[config.mk]
export PLATFORM = asap7
export DESIGN_NAME = mem_stage
export DESIGN_NICKNAME = d
export VERILOG_FILES = /design/src/rtl/mem_pkg.sv /design/src/rtl/mem_watchdog.sv /design/src/rtl/mem_stage.sv
export SDC_FILE = /design/constraint.sdc
export NUM_CORES = 1
export LEC_CHECK = 0
export ABC_CLOCK_PERIOD_IN_PS = 325
export BUFFER_PORTS_ARGS = -buffer_cell BUFx3_ASAP7_75t_R
export CORE_UTILIZATION = 27
export CORNER = TC
export CTS_CLUSTER_SIZE = 24
export DETAILED_ROUTE_END_ITERATION = 10
export PLACE_DENSITY = 0.53
export REMOVE_ABC_BUFFERS = 1
export SETUP_SLACK_MARGIN = 40.0
export SLEW_MARGIN = 25
export SYNTH_ARGS = -nofsm -noshare
export SYNTH_HDL_FRONTEND = slang
export SYNTH_SLANG_ARGS = --single-unit
[constraint.sdc]
# times in ps, capacitances in fF
create_clock -name clk -period 325 [get_ports clk]
set_clock_uncertainty 5 [all_clocks]
set_input_delay 48.75 -clock clk [delete_from_list [all_inputs] [get_ports clk]]
set_output_delay 48.75 -clock clk [all_outputs]
set_load 5 [all_outputs]
[src/rtl/mem_pkg.sv]
// Shared types for the LEGv8 memory stage: FSM encoding, pipeline register layouts, defaults.
package mem_pkg;

  localparam int DATA_W          = 64;
  localparam int DEFAULT_TIMEOUT = 255;

  typedef enum logic [0:0] {
    IDLE = 1'b0,
    WAIT = 1'b1
  } mem_state_t;

  typedef struct packed {
    logic              valid;
    logic              mem_read;
    logic              mem_write;
    logic              branch;
    logic              reg_write;
    logic              memto_reg;
    logic              zero;
    logic [DATA_W-1:0] alu_result;
    logic [DATA_W-1:0] write_data;
    logic [DATA_W-1:0] pc_branch;
    logic [4:0]        write_reg;
  } exmem_t;

  typedef struct packed {
    logic              valid;
    logic              reg_write;
    logic              memto_reg;
    logic [DATA_W-1:0] alu_result;
    logic [DATA_W-1:0] read_data;
    logic [4:0]        write_reg;
  } memwb_t;

  function automatic logic is_mem_op(input logic valid, input logic rd, input logic wr);
    return valid & (rd | wr);
  endfunction

endpackage

[src/rtl/mem_watchdog.sv]
// Counts cycles spent waiting for a memory ack; flags expiry once TIMEOUT cycles pass unanswered.
module mem_watchdog
  import mem_pkg::*;
#(
  parameter int TIMEOUT = DEFAULT_TIMEOUT
) (
  input  logic clk,
  input  logic reset,
  input  logic start,
  input  logic busy,
  input  logic ack,
  output logic expired
);

  localparam int CW = $clog2(TIMEOUT + 1);

  logic [CW-1:0] count;

  assign expired = busy & ~ack & (count == CW'(TIMEOUT));

  // NOTE: sequential state is updated with <= so every flop samples pre-edge values.
  always_ff @(posedge clk) begin
    if (reset) begin
      count <= '0;
    end else if (start) begin
      count <= '0;
    end else if (busy & ~ack & ~expired) begin
      count <= count + CW'(1);
    end
  end

endmodule

[src/rtl/mem_stage.sv]
// LEGv8 memory stage: EX/MEM register, branch resolve, req/ack data-memory access, MEM/WB register.
// Optional ack watchdog and sticky mem_err are compiled in with MEM_STAGE_TIMEOUT_EN.
module mem_stage
  import mem_pkg::*;
#(
  parameter int N       = DATA_W,
  parameter int TIMEOUT = DEFAULT_TIMEOUT
) (
  input  logic         clk,
  input  logic         reset,
  input  logic         valid_E,
  input  logic         memRead_E,
  input  logic         memWrite_E,
  input  logic         branch_E,
  input  logic         regWrite_E,
  input  logic         memtoReg_E,
  input  logic [N-1:0] aluResult_E,
  input  logic [N-1:0] writeData_E,
  input  logic [N-1:0] PCBranch_E,
  input  logic         zero_E,
  input  logic [4:0]   writeReg_E,
  output logic         stall_M,
  output logic         PCSrc_M,
  output logic [N-1:0] PCBranch_M,
  output logic         mem_req,
  output logic         mem_we,
  output logic [N-1:0] mem_addr,
  output logic [N-1:0] mem_wdata,
  input  logic         mem_ack,
  input  logic [N-1:0] mem_rdata,
  output logic         wb_valid,
  output logic         wb_regWrite,
  output logic         wb_memtoReg,
  output logic [N-1:0] wb_aluResult,
  output logic [N-1:0] wb_readData,
  output logic [4:0]   wb_writeReg,
  output logic         mem_err
);

  mem_state_t state, state_d;
  exmem_t     ex_m, ex_d;
  memwb_t     wb_q;
  logic       op_e, capture, load_done, expired;

  assign op_e      = is_mem_op(valid_E, memRead_E, memWrite_E);
  // Ack is only meaningful while an access is outstanding; in IDLE it is ignored.
  assign stall_M   = (state == WAIT) & ~mem_ack & ~expired;
  assign capture   = ~stall_M;
  assign load_done = (state == WAIT) & mem_ack & ex_m.valid & ex_m.mem_read;

  // NOTE: every always_comb output gets a default first so no path leaves a latch behind.
  always_comb begin
    ex_d            = '0;
    ex_d.valid      = valid_E;
    ex_d.mem_read   = memRead_E;
    ex_d.mem_write  = memWrite_E;
    ex_d.branch     = branch_E;
    ex_d.reg_write  = regWrite_E;
    ex_d.memto_reg  = memtoReg_E;
    ex_d.zero       = zero_E;
    ex_d.alu_result = aluResult_E;
    ex_d.write_data = writeData_E;
    ex_d.pc_branch  = PCBranch_E;
    ex_d.write_reg  = writeReg_E;
  end

  // Whenever the stage advances, the new state is decided by what is being captured.
  always_comb begin
    state_d = state;
    if (capture) state_d = op_e ? WAIT : IDLE;
  end

  always_ff @(posedge clk) begin
    if (reset) begin
      state <= IDLE;
      ex_m  <= '0;
      wb_q  <= '0;
    end else begin
      state <= state_d;
      if (capture) begin
        ex_m           <= ex_d;
        wb_q.valid     <= ex_m.valid;
        wb_q.reg_write <= ex_m.reg_write & ~expired;
        wb_q.memto_reg <= ex_m.memto_reg;
        wb_q.alu_result <= ex_m.alu_result;
        wb_q.write_reg <= ex_m.write_reg;
        if (load_done) wb_q.read_data <= mem_rdata;
      end else begin
        wb_q.valid <= 1'b0;
      end
    end
  end

  assign PCSrc_M      = ex_m.valid & ex_m.branch & ex_m.zero;
  assign PCBranch_M   = ex_m.pc_branch;
  assign mem_req      = (state == WAIT);
  assign mem_we       = ex_m.mem_write;
  assign mem_addr     = ex_m.alu_result;
  assign mem_wdata    = ex_m.write_data;

  assign wb_valid     = wb_q.valid;
  assign wb_regWrite  = wb_q.reg_write;
  assign wb_memtoReg  = wb_q.memto_reg;
  assign wb_aluResult = wb_q.alu_result;
  assign wb_readData  = wb_q.read_data;
  assign wb_writeReg  = wb_q.write_reg;

`ifdef MEM_STAGE_TIMEOUT_EN
  logic err_q;

  mem_watchdog #(.TIMEOUT(TIMEOUT)) u_watchdog (
    .clk     (clk),
    .reset   (reset),
    .start   (capture & op_e),
    .busy    (state == WAIT),
    .ack     (mem_ack),
    .expired (expired)
  );

  always_ff @(posedge clk) begin
    if (reset)        err_q <= 1'b0;
    else if (expired) err_q <= 1'b1;
  end

  assign mem_err = err_q;
`else
  logic timeout_unused;
  assign timeout_unused = (TIMEOUT > 0);
  assign expired        = 1'b0;
  assign mem_err        = 1'b0;
`endif

endmodule

# == Yosys cells after proc, flatten, opt, wreduce, memory -nomap -nowiden ==
# Cells that the tools add are included.
# classes
mux,1
bitwise,10
reduce_logical,2
# ops
op,n
1-bit AND,7
1-bit NOT,2
2-bit AND reduction,1
2-bit OR reduction,1
1-bit 2-to-1 mux,1
1-bit bitwise OR,1
# word_totals
ff_bits,341
in_bits,271
output_inout_bits,333
elab_cells,31

# == Logic depth before layout (Yosys ltp) ==
# Gate-level depths: netlist (run 1).
# depth
word_depth,4
depth_mapped,7
mapped_depth_nobuf,4

# == Worst setup path after synthesis (run 1) ==
# OpenSTA, ideal clock, no wires.
# synth_path
kind,register to register
startpoint,reg state (netlist: mem_req)
endpoint,reg wb_q (netlist bit wb_readData[10])
setup_ps,20.2
arrival_time_ps,204.5
required_ps,299.8
setup_slack_ps,95.2
stages_incl_launch_ff,6
path_buffers,2
synth_period_minus_slack_ps,229.8
path_cell_list,DFFHQNx1 > INVx1 > AND4x1 > BUFx3 > BUFx2 > OA211x2
# synth_via
elab_chain_cells,4
elab_cells_between_ends,6
classes_between,bitwise (5); reduce/logical (1)
# synth_rtl
item,line_no,text
start: declaration,mem_stage.sv:40,"mem_state_t state, state_d;"
start signal: assignment,mem_stage.sv:79,state <= state_d;
1-bit AND (3 in a row),mem_stage.sv:49,assign load_done = (state == WAIT) & mem_ack & ex_m.valid & ex_m.mem_read;
2-bit AND reduction (no line) (*),-,
end: declaration,mem_stage.sv:42,memwb_t wb_q;
# Every way passes the cells marked *; elsewhere a longest branch is shown, timed or not.
# A chain may end at the register's enable or synchronous reset.

# == Final worst setup path (run 1) ==
# layout_path
startpoint,reg ex_m[203] (netlist bit)
endpoint,out PCSrc_M
# layout_via
elab_chain_cells,2
# layout_rtl
item,line_no,text
start: declaration,mem_stage.sv:41,"exmem_t ex_m, ex_d;"
start signal: assignment,mem_stage.sv:76,ex_m <= '0;
start signal: assignment,mem_stage.sv:81,ex_m <= ex_d;
1-bit AND (2 in a row),mem_stage.sv:94,assign PCSrc_M = ex_m.valid & ex_m.branch & ex_m.zero;
end: declaration,mem_stage.sv:23,"output logic PCSrc_M,"
# No other way between the ends.

==> run summary, run 1 <==
Via count: 16700
Fin. Hold Viols: 0
Post-detail-place hpwl: 4340 um
Final min period: 298 ps
Worst EP arrival: 244 ps
Pwr/cell area: 10900 mW/mm^2
Sequential share of the synthesized area: 47.0%
Leakage power: 271 nW
Tot Pwr: 3.01 mW
Status: completed
Total wire length: 6070 um
DRC violations left: 0
Hold Path Class: primary input to flip-flop
Remaining antenna violation count: 0
I/O Buffers: 602
Htree depth: 1
Initial DRC count: 331
Hold path depth: 3
Critical Path Source Type: flip-flop
Drt wl/cell: 2.41 um
Largest net degree at the start of global routing: 73
Cell area after synthesis: 211 sq um
Fin cells: 2522
Mean post-synth cell area: 0.125 sq um
Vias/cell: 6.61
Worst setup margin: 27.3 ps
GP Congestion: 0.583
# Max-Cap Violations: 0
Number of CTS-inserted buffers: 21
Layout area overhead: 31.2%
Setup tns final: 0 ps
Filler cell count: 3693
DRT M2 WL: 2050 um
First-pass GRT wire length: 8870 um
Die height: 30.0 um
N_diodes: 0
M4 WL: 705 um
Die area: 899 sq um
Worst R2R Path Depth: 6
Fin nets: 2523
# setup viols final: 0
Hold Startpoint: PCBranch_E[6]
Final clock period utilization by the worst path: 91.6%
CP required: 271 ps
Yosys reg bits: 341
Worst-Margin Slew: 194 ps
Placed Cells: 2256
Drt pass-1 iters: 4
Tot GR Track Use: 7.74%
Core box area: 776 sq um
Post-layout util: 35.7%
Most common cell after layout, fill and taps aside: BUFx3
Commonest cells after routing, fill and taps aside: BUFx3 (626), DFFHQNx1 (339), OA211x2 (339)
Initial Util: 27.2%
RSZ-0062 raised after global routing: true
Clock sinks: 341
Max Root-Sink Buffers: 3
Post-synth cell types: 16
M3 Routed Length: 2740 um
Max FO, Critical Path: 2
Row Count: 103
Maximum vdd ir drop: 4630 uV
Root buf cell: BUFx8
Slew Limit Fails: 0
CP Capture Type: primary output
Crit Path Category: flip-flop to primary output
CTS clk-pin slew, worst paths: 18 ps
Vias in the first global route: 15900
Slew headroom: 39.4%
Post-Syn Instances: 1688
Clk Latency, worst-skew pair: 94 ps
Worst r2r src: ex_m[203]
Achievable frequency: 3360 MHz
Synth warn: 1
Gr ovfl total: 0
CTS tree: done
IO Pins: 604
Place WS: 33.1 ps
CP startpoint: ex_m[203]
Die W: 30.0 um
Share of cells above drive strength 1: 63.9%
## final cells by class
class                   count  area [sq um]  share of cell area (%)
flip-flops and latches    341          99.5                    35.8
repair buffers            864          74.4                    26.8
multi-input cells         684          71.9                    25.9
inverters                 337          14.9                    5.36
clock buffers              33          8.65                    3.12
well taps                 258          7.52                    2.71
clock inverters             2         0.423                   0.152
repair inverters            2         0.175                  0.0630
tie cells                   1        0.0437                  0.0158
## cells by family after synthesis
group / after synthesis / share of synthesized area [%]
compound gates: 341 / 18.8
other cells: 1 / 0.0207
buf+inv: 662 / 19.1
simple gates: 343 / 15.1
flops: 341 / 47.0
## what timing repair did
item	in CTS	in global routing
setup buffers	8	0
endpoints found under the hold margin	194	12
gates resized for setup	11	16
setup endpoints to repair	2	96
gates cloned	4	1
hold buffers	206	12
pin swaps	2	2
## Yosys cell counts (all sizes together)
master / number / area share (%)
DFFHQN: 341 / 47
INV: 337 / 7.0
AND4: 1 / 0.048
OR5: 64 / 3.5
OA21: 2 / 0.097
OR2: 196 / 8.1
NAND2: 80 / 3.3
TIELO: 1 / 0.021
OR3: 2 / 0.083
BUF: 325 / 12
OA211: 339 / 19
## path summary, 6_finish.rpt
kind	endpoint	slack, ps
worst max-delay path	PCSrc_M	27
worst min register to register	wb_aluResult[56]	71
worst min-delay path	PCBranch_M[6]	5
worst max register to register	wb_readData[8]	44
## layer usage
layer	vias to the layer above	part of all wire, %	global-route usage, %
M1	6414	-	-
M2	8678	34	15.1
M3	1110	45	15.0
M4	467	12	4.15
M5	6	9.3	3.87
M6	2	0	0
M7	-	0.066	0
## state kept, by name (all words and copies together) (netlist names), 5 cells and up
| name | cells |
|---|---|
| wb_aluResult | 64 |
| wb_readData | 64 |
| mem_addr | 64 |
| PCBranch_M | 64 |
| wb_writeReg | 5 |
| mem_wdata | 64 |
| ex_m | 11 |
## where the power goes
| part | switching, mW | total (mW) | internal, mW |
|---|---|---|---|
| Combinational | 0.322 | 0.647 | 0.326 |
| Clock | 0.454 | 1.01 | 0.560 |
| Sequential | 0.0292 | 1.35 | 1.32 |
| Total | 0.804 | 3.01 | 2.21 |
## through the flow
| step | area (sq um) | hold WS, ps |
|---|---|---|
| after floorplan | 186 | 51.3 |
| after global placement | 250 | 70.8 |
| after detailed placement | 250 | 70.7 |
| after CTS | 276 | 0.00446 |
| after global routing | 278 | 0.0135 |
| final | 278 | 4.79 |
## worst max-delay path: stages (launching register included)
cell      delay (ps)
DFFHQNx2          69
BUFx12f           24
OR3x1             26
INVx1              9
BUFx3             23
(Power assumes the default switching activity.)
==> inputs of run 2 (changes only) <==
--- a/config.mk
+++ b/config.mk
@@ -5,13 +5,15 @@
 export SDC_FILE = /design/constraint.sdc
 export NUM_CORES = 1
 export LEC_CHECK = 0
+export ABC_AREA = 1
 export ABC_CLOCK_PERIOD_IN_PS = 325
 export BUFFER_PORTS_ARGS = -buffer_cell BUFx3_ASAP7_75t_R
+export CAP_MARGIN = 10
 export CORE_UTILIZATION = 27
 export CORNER = TC
 export CTS_CLUSTER_SIZE = 24
 export DETAILED_ROUTE_END_ITERATION = 10
-export PLACE_DENSITY = 0.53
+export PLACE_DENSITY = 0.52
 export REMOVE_ABC_BUFFERS = 1
 export SETUP_SLACK_MARGIN = 40.0
 export SLEW_MARGIN = 25
==> run 2 against run 1 <==
  * Combinational power rose by 16%
  * Worst hold slack lost 0.19 ps
  * Area after synthesis grew 9.6%
  * Final area rose by 21%
  * Final cell count is 24% higher
  * Sequential share of layout area down 6.3 points
  * Non-clock buffer count grew 514
  * Sequential cell count unchanged
  * Critical path type unchanged
  * Largest power group unchanged
==> run summary, run 2 <==
Status: completed
Place WS: 70.4 ps
Initial DRC count: 192
Vias/cell: 5.97
Critical Path, Cell by Cell: NOR2x2, BUFx6f, BUFx12f, BUFx12f
Post-detail-place hpwl: 4630 um
Mean post-synth cell area: 0.132 sq um
Initial Util: 27.2%
Gr ovfl total: 0
Fin nets: 3108
First-pass GRT wire length: 9430 um
Row Count: 108
Die W: 31.3 um
Post-synth cell types: 21
Worst EP arrival: 240 ps
Most used cell, CP: BUFx12f
# Max-Cap Violations: 0
CP Capture Type: primary output
CTS clk-pin slew, worst paths: 18 ps
# setup viols final: 0
DRC violations left: 0
Layout area overhead: 45.4%
Final min period: 293 ps
Core box area: 853 sq um
Slew headroom: 44.7%
Remaining antenna violation count: 0
Cell area after synthesis: 232 sq um
IO Pins: 604
Prevailing post-synth register cell: DFFHQNx1
Worst setup margin: 31.8 ps
Slowest stage cell on the critical path: DFFHQNx1
Max FO, Critical Path: 2
Largest net degree at the start of global routing: 84
Via count: 18600
Post-Syn Instances: 1752
Critical Path Stages: 4
Total wire length: 6440 um
Top cells by count, synth: DFFHQNx1 (341), INVx1 (333), AOI21x1 (268)
CTS tree: done
Clk Latency, worst-skew pair: 96 ps
Synth top area share: 42.9%
Achievable frequency: 3410 MHz
Htree depth: 1
Max Root-Sink Buffers: 3
Slew Limit Fails: 0
N_diodes: 0
Top cells by area, synth: DFFHQNx1 (43%), AOI21x1 (13%), OAI21x1 (13%)
Final instance area: 337 sq um
Commonest cells after routing, fill and taps aside: BUFx2 (728), BUFx3 (623), DFFHQNx1 (341)
CP required: 271 ps
Pwr/cell area: 9300 mW/mm^2
Number of CTS-inserted buffers: 22
Leakage power: 306 nW
Worst R2R Path Depth: 7
Hold Path Class: primary input to flip-flop
Most common cell after layout, fill and taps aside: BUFx2
Crit Path Category: flip-flop to primary output
Die height: 31.3 um
Buf/Inv on CP: 3
Tot GR Track Use: 7.54%
Most common cell in the netlist: DFFHQNx1
RSZ-0062 raised after global routing: true
Hold_ws: 4.60 ps
Final clock period utilization by the worst path: 90.2%
GP Congestion: 0.568
Drt pass-1 iters: 4
Yosys reg bits: 341
Vias in the first global route: 17200
Share of cells above drive strength 1: 50.1%
Dpl cell area: 273 sq um
Yosys top cell by area: DFFHQNx1
Worst-Margin Slew: 177 ps
Critical Path Source Type: flip-flop
I/O Buffers: 602
Maximum vdd ir drop: 4420 uV
Drt wl/cell: 2.06 um
Worst path max stage delay: 64 ps
Async SR Flop Fraction: 0%
Crit path max-delay family: flip-flops
Sequential share of the synthesized area: 42.9%
Clock sinks: 341
Synth warn: 1
Fin. Hold Viols: 0
Filler cell count: 3893
Root buf cell: BUFx8
Hold path depth: 5
Die area: 980 sq um
-- run 2: per-stage QoR --
stage	total power, mW	TNS [ps]	utilization (%)	instances
floorplan	1.83	-300581	-	1435
global placement	2.01	0	32.0	2350
detailed placement	2.01	0	32.0	2350
CTS	3.10	0	37.2	2869
global route	3.23	0	39.5	3120
finish	3.14	0	39.5	3120
-- run 2: worst register-to-register path, delay by kind of cell, from the launching register on --
kind | cells | stage delay [ps]
buffers and inverters | 4 | 119
flip-flops | 1 | 63
AO/OA/AOI/OAI | 2 | 59
AND/OR/NAND/NOR | 1 | 18
-- run 2: layout make-up --
| class | count | area [sq um] | area share (%) |
|---|---|---|---|
| sequential | 341 | 99.4 | 29.5 |
| tap | 271 | 7.90 | 2.34 |
| tie | 1 | 0.0437 | 0.0130 |
| timing repair buffer | 1378 | 113 | 33.6 |
| inverter | 335 | 14.9 | 4.41 |
| multi-input combinational | 758 | 92.3 | 27.4 |
| clock buffer | 32 | 8.31 | 2.47 |
| clock inverter | 4 | 0.846 | 0.251 |
-- run 2: what timing repair did --
item                                    in CTS  in global routing
gates cloned                                 0                  1
endpoints found under the hold margin      269                125
endpoints found under the setup margin       1                 68
gates resized for setup                      4                 11
setup buffers                                4                  2
hold buffers                               479                246
pin swaps                                    1                  3
-- run 2: path summary, 6_finish.rpt --
check | startpoint | slack [ps] | endpoint
worst max-delay path | mem_req | 32 | stall_M
worst min-delay path | writeData_E[11] | 5 | mem_wdata[11]
worst max register to register | mem_req | 46 | mem_wdata[1]
worst min register to register | mem_wdata[23] | 47 | mem_wdata[23]
-- run 2: cell families after synthesis --
family	synth area share, %
other	0.0189
AO/OA/AOI/OAI	31.8
flip-flops	42.9
buffers and inverters	17.3
AND/OR/NAND/NOR	7.96
-- run 2: report_power, final --
part	switching [mW]	total, mW	internal, mW
clock network	0.468	1.01	0.541
registers	0.0543	1.37	1.32
logic	0.405	0.752	0.347
-- run 2: metal layers --
metal | global-route usage [%] | wire length (um) | vias to the layer above
M1 | - | - | 7521
M4 | 5.75 | 1030 | 268
M5 | 1.57 | 235 | 4
M6 | 0 | 0 | 0
M7 | 0 | 0 | -
M3 | 13.7 | 2760 | 1120
M2 | 16.3 | 2420 | 9703
